`src/rtl/arbiter_game_pkg.sv`:
```
// Shared phase encoding, countdown LED patterns and rotation helpers
// used by the arbiter_game score keeper.
package arbiter_game_pkg;

   typedef enum logic [2:0] {
      PH_IDLE = 3'd0,
      PH_CD4  = 3'd1,
      PH_CD3  = 3'd2,
      PH_CD2  = 3'd3,
      PH_CD1  = 3'd4,
      PH_WAIT = 3'd5,
      PH_WIN  = 3'd6
   } phase_e;

   localparam logic [3:0] CD4_PAT  = 4'b1111;
   localparam logic [3:0] CD3_PAT  = 4'b0111;
   localparam logic [3:0] CD2_PAT  = 4'b0011;
   localparam logic [3:0] CD1_PAT  = 4'b0001;
   localparam logic [3:0] ZERO_PAT = 4'b0000;

   localparam logic [2:0] TOGGLES_PER_STEP = 3'd4;

   function automatic logic [3:0] rotl4(input logic [3:0] v);
      return {v[2:0], v[3]};
   endfunction

   function automatic logic [3:0] rotr4(input logic [3:0] v);
      return {v[0], v[3:1]};
   endfunction

   function automatic logic is_onehot4(input logic [3:0] v);
      return (v != 4'b0000) && ((v & (v - 4'b0001)) == 4'b0000);
   endfunction

   function automatic logic [3:0] step_pattern(input phase_e p);
      case (p)
         PH_CD4:  return CD4_PAT;
         PH_CD3:  return CD3_PAT;
         PH_CD2:  return CD2_PAT;
         PH_CD1:  return CD1_PAT;
         default: return ZERO_PAT;
      endcase
   endfunction

   function automatic phase_e next_step(input phase_e p);
      case (p)
         PH_CD4:  return PH_CD3;
         PH_CD3:  return PH_CD2;
         PH_CD2:  return PH_CD1;
         default: return PH_IDLE;
      endcase
   endfunction

endpackage

```
`src/rtl/arbiter_score_keeper_led_change_detect.sv`:
```
// Registers the LED bus once and derives the per-cycle change and
// rotation flags the score keeper decides on.
module led_change_detect
   import arbiter_game_pkg::*;
(
   input  logic       clk,
   input  logic       rst_in_n,
   input  logic [3:0] leds_in,
   output logic [3:0] prev_out,
   output logic       change_out,
   output logic       is_zero_out,
   output logic       is_onehot_out,
   output logic       rotl_match_out,
   output logic       rotr_match_out
);

   logic [3:0] prev_q;

   // One-cycle history of the LED bus.
   always_ff @(posedge clk or negedge rst_in_n) begin
      if (!rst_in_n) begin
         prev_q <= ZERO_PAT;
      end else begin
         prev_q <= leds_in;
      end
   end

   assign prev_out       = prev_q;
   assign change_out     = (prev_q != leds_in);
   assign is_zero_out    = (leds_in == ZERO_PAT);
   assign is_onehot_out  = is_onehot4(leds_in);
   assign rotl_match_out = (leds_in == rotl4(prev_q));
   assign rotr_match_out = (leds_in == rotr4(prev_q));

endmodule

```
`src/rtl/arbiter_score_keeper.sv`:
```
// Decodes the arbiter_game LED protocol into phases, detects the round
// winner from the rotation direction and keeps saturating win counts.
module arbiter_score_keeper
   import arbiter_game_pkg::*;
#(
   parameter int SCORE_W = 4
) (
   input  logic               clk,
   input  logic               rst_in_n,
   input  logic [3:0]         leds_in,
   output logic [2:0]         phase_out,
   output logic               winner_valid_out,
   output logic               winner_id_out,
   output logic [SCORE_W-1:0] score1_out,
   output logic [SCORE_W-1:0] score2_out,
   output logic               proto_err_out
);

   localparam logic [SCORE_W-1:0] SCORE_MAX = {SCORE_W{1'b1}};
   localparam logic [SCORE_W-1:0] SCORE_ONE = SCORE_W'(1);

   logic [3:0] prev_s;
   logic       change_s, is_zero_s, is_onehot_s, rotl_s, rotr_s;

   led_change_detect u_detect (
      .clk            (clk),
      .rst_in_n       (rst_in_n),
      .leds_in        (leds_in),
      .prev_out       (prev_s),
      .change_out     (change_s),
      .is_zero_out    (is_zero_s),
      .is_onehot_out  (is_onehot_s),
      .rotl_match_out (rotl_s),
      .rotr_match_out (rotr_s)
   );

   phase_e             state_q, state_d, nxt_state_s;
   logic [2:0]         count_q, count_d, nxt_count_s;
   logic               decided_q, decided_d, nxt_decided_s;
   logic               dir_q, dir_d, nxt_dir_s;
   logic               err_q, err_d;
   logic               valid_q, valid_d;
   logic               id_q, id_d;
   logic [SCORE_W-1:0] score1_q, score1_d, score2_q, score2_d;

   logic       toggle_s, restart_s, error_s, dec_s, dec_id_s;
   logic [3:0] own_pat_s, next_pat_s;

   assign toggle_s   = (prev_s == ZERO_PAT) && !is_zero_s;
   assign restart_s  = toggle_s && (leds_in == CD4_PAT);
   assign own_pat_s  = step_pattern(state_q);
   assign next_pat_s = step_pattern(next_step(state_q));

   // Protocol walk: next phase, toggle count and winner decision.
   always_comb begin
      nxt_state_s   = state_q;
      nxt_count_s   = count_q;
      nxt_decided_s = decided_q;
      nxt_dir_s     = dir_q;
      error_s       = 1'b0;
      dec_s         = 1'b0;
      dec_id_s      = 1'b0;
      if (restart_s && (state_q != PH_CD4)) begin
         nxt_state_s   = PH_CD4;
         nxt_count_s   = 3'd1;
         nxt_decided_s = 1'b0;
      end else begin
         case (state_q)
            PH_IDLE: begin
               nxt_state_s = PH_IDLE;
            end
            PH_CD4, PH_CD3, PH_CD2, PH_CD1: begin
               if (leds_in == own_pat_s) begin
                  if (toggle_s && (count_q == TOGGLES_PER_STEP)) begin
                     error_s = 1'b1;
                  end else if (toggle_s) begin
                     nxt_count_s = count_q + 3'd1;
                  end else begin
                     nxt_count_s = count_q;
                  end
               end else if (is_zero_s) begin
                  // CD1 finishes once 0000 is seen on two consecutive samples.
                  if ((state_q == PH_CD1) && (count_q == TOGGLES_PER_STEP) &&
                      (prev_s == ZERO_PAT)) begin
                     nxt_state_s = PH_WAIT;
                  end else begin
                     nxt_state_s = state_q;
                  end
               end else if ((state_q != PH_CD1) && toggle_s && (leds_in == next_pat_s)) begin
                  if (count_q == TOGGLES_PER_STEP) begin
                     nxt_state_s = next_step(state_q);
                     nxt_count_s = 3'd1;
                  end else begin
                     error_s = 1'b1;
                  end
               end else begin
                  error_s = 1'b1;
               end
            end
            PH_WAIT: begin
               if (is_zero_s) begin
                  nxt_state_s = PH_WAIT;
               end else if (is_onehot_s) begin
                  nxt_state_s   = PH_WIN;
                  nxt_decided_s = 1'b0;
               end else if (leds_in != CD4_PAT) begin
                  error_s = 1'b1;
               end else begin
                  nxt_state_s = PH_WAIT;
               end
            end
            PH_WIN: begin
               if (is_zero_s) begin
                  nxt_state_s = PH_IDLE;
                  nxt_count_s = 3'd0;
                  error_s     = !decided_q;
               end else if (change_s && !decided_q) begin
                  if (rotl_s) begin
                     dec_s         = 1'b1;
                     dec_id_s      = 1'b0;
                     nxt_decided_s = 1'b1;
                     nxt_dir_s     = 1'b0;
                  end else if (rotr_s) begin
                     dec_s         = 1'b1;
                     dec_id_s      = 1'b1;
                     nxt_decided_s = 1'b1;
                     nxt_dir_s     = 1'b1;
                  end else begin
                     error_s = 1'b1;
                  end
               end else if (change_s) begin
                  error_s = dir_q ? !rotr_s : !rotl_s;
               end else begin
                  nxt_state_s = PH_WIN;
               end
            end
            default: begin
               error_s = 1'b1;
            end
         endcase
      end
   end

   // Protocol errors abort the round; a fresh 0000->1111 toggle clears the flag.
   always_comb begin
      if (error_s) begin
         state_d   = PH_IDLE;
         count_d   = 3'd0;
         decided_d = 1'b0;
         dir_d     = dir_q;
         err_d     = 1'b1;
      end else begin
         state_d   = nxt_state_s;
         count_d   = nxt_count_s;
         decided_d = nxt_decided_s;
         dir_d     = nxt_dir_s;
         err_d     = restart_s ? 1'b0 : err_q;
      end
   end

   // Winner pulse, held winner id and saturating score counters.
   always_comb begin
      valid_d  = dec_s;
      id_d     = dec_s ? dec_id_s : id_q;
      score1_d = score1_q;
      score2_d = score2_q;
      if (dec_s && !dec_id_s && (score1_q != SCORE_MAX)) begin
         score1_d = score1_q + SCORE_ONE;
      end else if (dec_s && dec_id_s && (score2_q != SCORE_MAX)) begin
         score2_d = score2_q + SCORE_ONE;
      end else begin
         score1_d = score1_q;
      end
   end

   // State and output registers.
   always_ff @(posedge clk or negedge rst_in_n) begin
      if (!rst_in_n) begin
         state_q   <= PH_IDLE;
         count_q   <= 3'd0;
         decided_q <= 1'b0;
         dir_q     <= 1'b0;
         err_q     <= 1'b0;
         valid_q   <= 1'b0;
         id_q      <= 1'b0;
         score1_q  <= '0;
         score2_q  <= '0;
      end else begin
         state_q   <= state_d;
         count_q   <= count_d;
         decided_q <= decided_d;
         dir_q     <= dir_d;
         err_q     <= err_d;
         valid_q   <= valid_d;
         id_q      <= id_d;
         score1_q  <= score1_d;
         score2_q  <= score2_d;
      end
   end

   assign phase_out        = state_q;
   assign winner_valid_out = valid_q;
   assign winner_id_out    = id_q;
   assign score1_out       = score1_q;
   assign score2_out       = score2_q;
   assign proto_err_out    = err_q;

endmodule

```
`config.mk`:
```
export PLATFORM = asap7
export DESIGN_NAME = arbiter_score_keeper
export DESIGN_NICKNAME = d
export VERILOG_FILES = /design/src/rtl/arbiter_game_pkg.sv /design/src/rtl/arbiter_score_keeper_led_change_detect.sv /design/src/rtl/arbiter_score_keeper.sv
export SDC_FILE = /design/constraint.sdc
export NUM_CORES = 1
export LEC_CHECK = 0
export BUFFER_PORTS_ARGS = -buffer_cell BUFx2_ASAP7_75t_R
export CORE_MARGIN = 1
export CORE_UTILIZATION = 60
export CORNER = BC
export DETAILED_ROUTE_END_ITERATION = 10
export PLACE_DENSITY = 0.82
export SLEW_MARGIN = 25
export SYNTH_ARGS = -nofsm -noshare
export SYNTH_HDL_FRONTEND = slang
export SYNTH_SLANG_ARGS = --single-unit
```
`constraint.sdc`:
```
# times in ps, capacitances in fF
create_clock -name clk -period 330 [get_ports clk]
set_input_delay 66 -clock clk [delete_from_list [all_inputs] [get_ports clk]]
set_output_delay 66 -clock clk [all_outputs]
set_load 0.5 [all_outputs]
```
==> results of run 1 <==
## metal layers
| layer | routed length (um) | GRT usage | vias up |
|---|---|---|---|
| M7 | 0 | 0 | - |
| M6 | 0 | 0 | 0 |
| M5 | 15 | 0.02049 | 0 |
| M4 | 38 | 0.01744 | 24 |
| M3 | 248 | 0.1604 | 112 |
| M2 | 169 | 0.1732 | 1096 |
| M1 | - | - | 801 |
## cells in the final DEF, fill, tap and decap left out, types with 3 or more instances in the layout
| master | netlist | layout |
|---|---|---|
| AND3x1 | 11 | 11 |
| OAI21x1 | 7 | 7 |
| XOR2x2 | 4 | 4 |
| XNOR2x2 | 16 | 16 |
| INVx1 | 22 | 22 |
| OA21x2 | 8 | 8 |
| AOI211x1 | 3 | 3 |
| NAND2x1 | 12 | 12 |
| DFFASRHQNx1 | 23 | 23 |
| OR2x2 | 5 | 5 |
| BUFx2 | 4 | 22 |
| NOR2x1 | 12 | 12 |
| OR4x1 | 7 | 7 |
| AOI21x1 | 4 | 4 |
| OAI22x1 | 3 | 3 |
| OR3x1 | 11 | 11 |
| BUFx3 | 3 | 4 |
| OA211x2 | 10 | 10 |
| AO21x1 | 12 | 12 |
| TIEHIx1 | 1 | 23 |
| AND2x2 | 3 | 3 |
| AND4x1 | 10 | 10 |
## worst paths after layout
kind | cells after the start | end | slack (ps)
worst max-delay path | 8 | count_q[2] | 48
worst min-delay path | 1 | score2_out[3] | 32
worst max register to register | 8 | count_q[2] | 48
worst min register to register | 1 | winner_id_out | 39
max in group asynchronous | 1 | phase_out[2] | 277
min in group clk | 1 | u_detect.prev_out[1] | 38
## worst register-to-register path: cells and delay by family, from the launching register on
family | cells | stage delay, ps
and+or+nand+nor | 3 | 91
AOI/OAI and AO/OA | 4 | 90
DFF | 1 | 65
xor gates and xnor gates | 1 | 27
## per-stage QoR
stage	instance area (um2)	std cells
2_1_floorplan	29.17	237
3_3_place_gp	31.43	300
3_5_place_dp	31.43	300
4_1_cts	31.74	304
5_1_grt	31.74	304
6_report	31.74	304
## cell type report
class | count | area (um2)
sequential | 23 | 8.719
clock buffer | 3 | 0.2187
clock inverter | 1 | 0.08748
multi-input combinational | 155 | 17.19
fill | 273 | 14.19
timing repair buffer | 24 | 1.881
tie | 23 | 1.006
tap | 50 | 1.458
inverter | 25 | 1.181
## cells by family after synthesis
| group | after synthesis |
|---|---|
| and+or+nand+nor | 79 |
| AOI/OAI and AO/OA | 53 |
| buffers and inverters | 36 |
| DFF | 23 |
| xor gates and xnor gates | 22 |
| adders and majority gates | 1 |
| other | 1 |
## power by group through the flow
stage / combinational, mW / clock (mW) / sequential, mW
3_3_place_gp: 0.246 / 0 / 0.113
6_report: 0.249 / 0.0497 / 0.111
2_1_floorplan: 0.228 / 0 / 0.108
4_1_cts: 0.249 / 0.0507 / 0.111
3_5_place_dp: 0.248 / 0 / 0.113
5_1_grt: 0.258 / 0.0538 / 0.112
## sequential cells by signal, summed over array words and instances, names as in the netlist
| signal | flops |
|---|---|
| proto_err_out | 1 |
| dir_q | 1 |
| score2_out | 4 |
| winner_valid_out | 1 |
| winner_id_out | 1 |
| phase_out | 3 |
| u_detect.prev_out | 4 |
| decided_q | 1 |
| score1_out | 4 |
| count_q | 3 |
==> results.sh, run 1 <==
export IMPL_die_x_um=8.857
export IMPL_final_nets=261
export IMPL_drtPass1Iterations=4
export IMPL_setup_viol=0
export IMPL_path_cells="NAND2x2, XOR2x2, AO32x1, OA21x2, OR4x1, NAND2x1, OA21x2, AO21x2"
export IMPL_cp_required_ps=357
export IMPL_tightest_slew_ps=74.46
export IMPL_seqPwrFrac=0.270
export IMPL_post_synth_top_area_cell="DFFASRHQNx1"
export IMPL_drt_iter0_markers=50
export IMPL_swShare=0.4287
export IMPL_path_delay_family="compound AO/OA/AOI/OAI gates"
export IMPL_fin_skew_ps=3.493
export IMPL_place_ws_ps=32.40
export IMPL_rsz0062_at_grt="no"
export IMPL_cts_setup_buffers=0
export IMPL_gr_total_overflow=0
export IMPL_synthFlopType="DFFASRHQNx1"
export IMPL_tritoncts="built"
export IMPL_final_setup_tns_ps=0
export IMPL_post_route_period_util=0.8550
export IMPL_synth_seq_cells=23
export IMPL_worstSetupPathType="flop to flop"
export IMPL_drive_gt1_frac=0.3346
export IMPL_synth_area_um2=28.21
export IMPL_synth_area_per_cell_um2=0.1312
export IMPL_ant_nets=0
export IMPL_crit_start="phase_out[0]"
export IMPL_synth_comb_area_leader="simple AND/OR/NAND/NOR gates"
export IMPL_clk_path_buf_depth=2
export IMPL_timing_final_crit_period_ps=282.1
export IMPL_vdd_ir_drop_worst_uv=2795
export IMPL_synth_simple_area_share=0.2661
export IMPL_pwr_share_comb=0.608
export IMPL_io_pins=20
export IMPL_cp_start_kind="flop"
export IMPL_routed_via_density=6.688
export IMPL_power_density_nw_per_um2=12900
export IMPL_grt_max_degree=24
export IMPL_slew_headroom=0.7673
export IMPL_drc=0
export IMPL_syn_to_final_growth_pct=12.51
export IMPL_worstReg2RegStart="phase_out[0]"
export IMPL_p_int_mw=0.2339
export IMPL_grt_first_pass_wirelength_um=793
export IMPL_cts_buffers=3
export IMPL_yosysWarnings=1
export IMPL_hold_viol_final=0
export IMPL_whs_ps=32.06
export IMPL_die_y_um=8.857
export IMPL_max_freq_mhz=3544
export IMPL_crit_path_end_kind="flop"
export IMPL_wire_per_inst_um=1.553
export IMPL_core_um2=45.93
export IMPL_setup_slack_ps=47.86
export IMPL_cts_root_buf="BUFx2"
export IMPL_die_area_um2=78.45
export IMPL_final_util=0.6911
export IMPL_yosysSeqAreaShare=0.3090
export IMPL_path_buf_inv=0
export IMPL_port_buffers=19
export IMPL_ys_types=40
export IMPL_post_synth_top_count_cell="DFFASRHQNx1"
export IMPL_place_hpwl_um=372.5
export IMPL_hold_class="input pin to async pin"
export IMPL_synthXorXnorAreaFrac=0.1261
export IMPL_drv_slew=0
export IMPL_totalWireLength_um=472
export IMPL_place_congestion=0.5077
export IMPL_clk_pin_slew_ps=32
export IMPL_clock_power_share=0.121
export IMPL_totalPowerFinal_mw=0.4095
export IMPL_num_vias=2033
export IMPL_power_switching_mw=0.1756
export IMPL_grt_use_total=0.07686
export IMPL_ctsHoldBuffers=0
export IMPL_netlist_instances=215
export IMPL_initial_core_util=0.6143
export IMPL_synth_fa_ha_area_frac=0.004651
export IMPL_slowest_stage="DFFASRHQNx1"
export IMPL_critical_path_most_common_cell="OA21x2"
export IMPL_critPathMaxFanout=10
export IMPL_yosys_top_cells_count="DFFASRHQNx1 (23), INVx1 (22), XNOR2x2 (16)"
export IMPL_yosysTopAreaCellShare=0.3090
export IMPL_cap_violations=0
export IMPL_cts_htree_levels=1
export IMPL_clkSinkCount=23
export IMPL_diodes=0
export IMPL_core_rowCount=25
export IMPL_synth_compound_area_frac=0.2124
export IMPL_status="finished clean"
export IMPL_crit_arrival_ps=309
export IMPL_synth_area_leaders="DFFASRHQNx1 (31%), XNOR2x2 (9.1%), OA211x2 (4.1%)"
export IMPL_leakage_nw=19.39
export IMPL_cts_resized=0
export IMPL_clk_latency_ps=37
export IMPL_max_stage_delay_ps=65
export IMPL_postSynth_asyncResetShare=1.000
export IMPL_grt_pass1_vias=1842
(Power assumes the default switching activity.)
==> run 2, diff against run 1 <==
==> constraint.sdc (replaced) <==
# times in ps, capacitances in fF
create_clock -name clk -period 330 [get_ports clk]
set_input_delay 49.5 -clock clk [delete_from_list [all_inputs] [get_ports clk]]
set_output_delay 49.5 -clock clk [all_outputs]
set_load 0.5 [all_outputs]
==> run 2 against run 1 <==
  * Hold slack got worse by 15 ps
  * Cell count is 0.33% lower
  * First-iteration DRC count is 12% lower
  * Clock-buffer cell count unchanged
  * Via count hardly changed
  * Clock skew is essentially flat
  * Sequential cell count unchanged
  * Wire length up 2.3%
  * Design area shrank 0.46%
  * Largest power group unchanged
  * Highest routed layer unchanged
==> results.sh, run 2 (same netlist as run 1, synthesis figures left out) <==
export IMPL_cts_setup_buffers=0
export IMPL_slowest_stage="DFFASRHQNx1"
export IMPL_worstSetupPathType="flop to flop"
export IMPL_io_pins=20
export IMPL_cts_buffers=3
export IMPL_initial_core_util=0.6143
export IMPL_cts_htree_levels=1
export IMPL_place_congestion=0.5079
export IMPL_grt_pass1_vias=1829
export IMPL_core_rowCount=25
export IMPL_drv_slew=0
export IMPL_hold_class="input pin to async pin"
export IMPL_worstReg2RegStart="phase_out[1]"
export IMPL_fin_skew_ps=3.471
export IMPL_clk_pin_slew_ps=32
export IMPL_final_setup_tns_ps=0
export IMPL_place_hpwl_um=368.4
export IMPL_num_vias=2031
export IMPL_placed_area_um2=31.29
export IMPL_place_inst=299
export IMPL_fin_area_um2=31.59
export IMPL_setup_viol=0
export IMPL_slew_headroom=0.7670
export IMPL_clkSinkCount=23
export IMPL_max_stage_delay_ps=67
export IMPL_crit_start="phase_out[1]"
export IMPL_final_nets=260
export IMPL_critPathMaxFanout=9
export IMPL_reg2reg_slack_ps=40
export IMPL_rsz0062_at_grt="no"
export IMPL_post_route_period_util=0.8797
export IMPL_status="finished clean"
export IMPL_totalWireLength_um=483
export IMPL_diodes=0
export IMPL_mostFrequentLayoutCells="DFFASRHQNx1 (23), TIEHIx1 (23), INVx1 (22), BUFx2 (22), XNOR2x2 (16)"
export IMPL_drc=0
export IMPL_syn_to_final_growth_pct=11.99
export IMPL_wire_per_inst_um=1.594
export IMPL_routed_via_density=6.703
export IMPL_clk_path_buf_depth=2
export IMPL_die_y_um=8.857
export IMPL_cts_resized=0
export IMPL_power_density_nw_per_um2=12920
export IMPL_crit_arrival_ps=319
export IMPL_port_buffers=19
export IMPL_grt_max_degree=24
export IMPL_drt_iter0_markers=44
export IMPL_core_um2=45.93
export IMPL_ctsHoldBuffers=0
export IMPL_cp_start_kind="flop"
export IMPL_max_freq_mhz=3445
export IMPL_die_x_um=8.857
export IMPL_vdd_ir_drop_worst_uv=3432
export IMPL_ant_nets=0
export IMPL_final_cells=303
export IMPL_gr_total_overflow=0
export IMPL_crit_path_end_kind="flop"
export IMPL_drtPass1Iterations=2
export IMPL_cap_violations=0
export IMPL_grt_first_pass_wirelength_um=808
export IMPL_cts_root_buf="BUFx2"
export IMPL_leakage_nw=19.13
export IMPL_die_area_um2=78.45
export IMPL_timing_final_crit_period_ps=290.3
export IMPL_clk_latency_ps=38
export IMPL_drive_gt1_frac=0.3320
export IMPL_grt_use_total=0.07928
export IMPL_hold_viol_final=0
export IMPL_path_cells="BUFx3, INVx3, AND4x1, AND3x1, OR3x1, AOI211x1, NAND2x1, OA21x2, AO21x2"
export IMPL_cp_required_ps=359
export IMPL_tightest_slew_ps=74.55
export IMPL_tritoncts="built"
==> run 2: area by class of cell <==
type,instances,area [um2]
clock buffer,3,0.2187
clock inverter,1,0.08748
fill,272,14.33
inverter,25,1.181
multi-input combinational,155,17.19
sequential,23,8.719
tap,50,1.458
tie,23,1.006
timing repair buffer,23,1.735
==> run 2: power by group <==
group | switching [mW] | total [mW] | internal [mW]
Combinational | 0.120 | 0.244 | 0.124
Sequential | 0.0197 | 0.113 | 0.0936
Clock | 0.0360 | 0.0507 | 0.0146
Total | 0.176 | 0.408 | 0.232
==> run 2: path summary, 6_finish.rpt <==
| kind | endpoint | cells after the start |
|---|---|---|
| min reg2reg | winner_id_out | 1 |
| min | u_detect.prev_out[0] | 1 |
| max in group asynchronous | count_q[1] | 1 |
| min in group clk | u_detect.prev_out[1] | 1 |
| max | count_q[2] | 9 |
| max reg2reg | count_q[2] | 9 |
==> run 2: critical path: cells and delay by family (launching register included) <==
family / cells / cell delay (ps)
compound gates: 3 / 75
buf+inv: 2 / 41
flops: 1 / 67
simple gates: 4 / 95
==> run 2: stage by stage <==
stage | hold slack (ps) | utilization | worst slack [ps] | power, mW
after floorplan | 32.60 | - | 67.70 | 0.3359
after global routing | 15.54 | 0.6879 | 32.03 | 0.4222
after detailed placement | 38.23 | 0.6813 | 37.62 | 0.3585
final | 16.73 | 0.6879 | 39.71 | 0.4083
after CTS | 17.55 | 0.6879 | 40.66 | 0.4076
after global placement | 38.24 | 0.6813 | 38.77 | 0.3570
==> run 2: per-layer routing <==
layer  part of all wire  track usage  vias to the layer above  wire, um
M6                    0            0                        0         0
M3                 0.52       0.1629                       99       253
M1                    -            -                      798         -
M7                    0            0                        -         0
M5                0.037      0.02492                        0        18
M4                0.070      0.01797                       19        34
M2                 0.36       0.1784                     1115       176
==> run 3, diff against run 2 <==
CTS_BUF_LIST = BUFx4_ASAP7_75t_R BUFx8_ASAP7_75t_R BUFx16f_ASAP7_75t_R   (was not set)
MAX_ROUTING_LAYER = M5   (was not set)
==> run 3 against run 2 <==
  * Via count down 0.20%
  * First-iteration DRC count up 34%
  * Sequential power about the same
  * Register-to-register slack worse by 2 ps
  * Wire length up 1.0%
  * Cell count unchanged
==> results.sh, run 3 (same netlist as run 1, synthesis figures left out) <==
export IMPL_p_int_mw=0.2468
export IMPL_die_area_um2=78.45
export IMPL_drtPass1Iterations=3
export IMPL_grt_use_total=0.1039
export IMPL_grt_pass1_vias=1860
export IMPL_critPathMaxFanout=9
export IMPL_cp_required_ps=357
export IMPL_cp_start_kind="flop"
export IMPL_setup_viol=0
export IMPL_place_congestion=0.5559
export IMPL_core_rowCount=25
export IMPL_drv_slew=0
export IMPL_grt_first_pass_wirelength_um=818
export IMPL_final_setup_tns_ps=0
export IMPL_port_buffers=19
export IMPL_vdd_ir_drop_worst_uv=3463
export IMPL_clk_latency_ps=40
export IMPL_cts_root_buf="BUFx4"
export IMPL_wire_per_inst_um=1.611
export IMPL_drc=0
export IMPL_cts_buffers=3
export IMPL_worstSetupPathType="flop to flop"
export IMPL_use_m2=0.1720
export IMPL_hold_viol_final=0
export IMPL_cts_htree_levels=1
export IMPL_ant_nets=0
export IMPL_die_y_um=8.857
export IMPL_worstReg2RegStart="phase_out[1]"
export IMPL_cap_violations=0
export IMPL_mostFrequentLayoutCells="DFFASRHQNx1 (23), TIEHIx1 (23), INVx1 (22)"
export IMPL_routed_via_density=6.690
export IMPL_power_density_nw_per_um2=13220
export IMPL_leakage_nw=19.24
export IMPL_tightest_slew_ps=72.25
export IMPL_clk_pin_slew_ps=19
export IMPL_clock_power_share=0.144
export IMPL_totalPowerFinal_mw=0.4189
export IMPL_post_route_period_util=0.8843
export IMPL_crit_arrival_ps=319
export IMPL_core_um2=45.93
export IMPL_hold_class="input pin to async pin"
export IMPL_grt_busiest_layer="M2"
export IMPL_swShare=0.4108
export IMPL_grt_util_m4=0.02061
export IMPL_place_inst=299
export IMPL_place_hpwl_um=370.9
export IMPL_use_m3=0.1706
export IMPL_syn_to_final_growth_pct=12.35
export IMPL_final_nets=260
export IMPL_seqPwrFrac=0.272
export IMPL_pwr_share_comb=0.584
export IMPL_num_vias=2027
export IMPL_status="finished clean"
export IMPL_fillers=251
export IMPL_die_x_um=8.857
export IMPL_diodes=0
export IMPL_reg2reg_to="count_q[2]"
export IMPL_timing_final_crit_period_ps=291.8
export IMPL_slew_headroom=0.7742
export IMPL_reg2regPathDepth=9
export IMPL_clk_path_buf_depth=2
export IMPL_drt_iter0_markers=59
export IMPL_cts_setup_buffers=0
export IMPL_power_switching_mw=0.1721
export IMPL_grt_max_degree=24
export IMPL_clkSinkCount=23
export IMPL_initial_core_util=0.6143
export IMPL_ctsHoldBuffers=0
export IMPL_cts_resized=0
export IMPL_fin_skew_ps=2.125
export IMPL_drive_gt1_frac=0.3320
export IMPL_crit_path_end_kind="flop"
export IMPL_setup_slack_ps=38.18
export IMPL_rsz0062_at_grt="no"
export IMPL_reg2reg_slack_ps=38
export IMPL_totalWireLength_um=488
export IMPL_gr_total_overflow=0
export IMPL_final_cells=303
export IMPL_max_freq_mhz=3427
export IMPL_place_ws_ps=37.21
export IMPL_io_pins=20
export IMPL_tritoncts="built"
## run 3: cell count changes in the layout (fill, tap and decap cells not counted), sizes merged
cell  before  now
BUF       26   27
INV       26   25
## run 3: area by class of cell
cell class / instances / area [um2] / area share
flip-flops and latches: 23 / 8.719 / 0.2751
tie cells: 23 / 1.006 / 0.03174
multi-input cells: 155 / 17.19 / 0.5423
well taps: 50 / 1.458 / 0.04600
repair buffers: 23 / 1.735 / 0.05474
clock buffers: 4 / 0.4082 / 0.01288
inverters: 25 / 1.181 / 0.03726
## run 3: power by group through the flow
stage	sequential (mW)	combinational, mW	clock, mW
5_1_grt	0.115	0.254	0.0641
3_3_place_gp	0.116	0.241	0
2_1_floorplan	0.108	0.228	0
3_5_place_dp	0.116	0.243	0
6_report	0.114	0.245	0.0605
4_1_cts	0.114	0.243	0.0614
## run 3: worst max path at each step
stage,startpoint,end,slack (ps),cells past startpoint
after global placement,leds_in[0],count_q[0],39,9
after global routing,phase_out[1],count_q[2],30,9
after floorplan,phase_out[1],count_q[2],68,8
after CTS,phase_out[1],count_q[2],40,9
after detailed placement,leds_in[0],phase_out[2],37,9
final,phase_out[1],count_q[2],38,9
## run 3: stage by stage
stage	cell area (um2)	hold slack, ps	util
2_1_floorplan	29.17	32.60	-
3_3_place_gp	31.29	38.24	0.6813
3_5_place_dp	31.29	38.24	0.6813
4_1_cts	31.70	18.76	0.6902
5_1_grt	31.70	18.32	0.6902
6_report	31.70	17.61	0.6902
## run 3: worst max-delay path: stages (launching register included)
cell and delay [ps]:
DFFASRHQNx1 64, BUFx3 29, INVx3 11, AND4x1 28, AND3x1 19, OR3x1 12
AOI211x1 36, NAND2x1 35, OA21x2 25, AO21x2 15
## run 3: per-layer routing
metal	share of wire	up-vias	wire, um
M6	0	0	0
M3	0.53	98	257
M7	0	-	0
M1	-	800	-
M5	0.039	0	19
M4	0.066	19	32
M2	0.36	1110	178
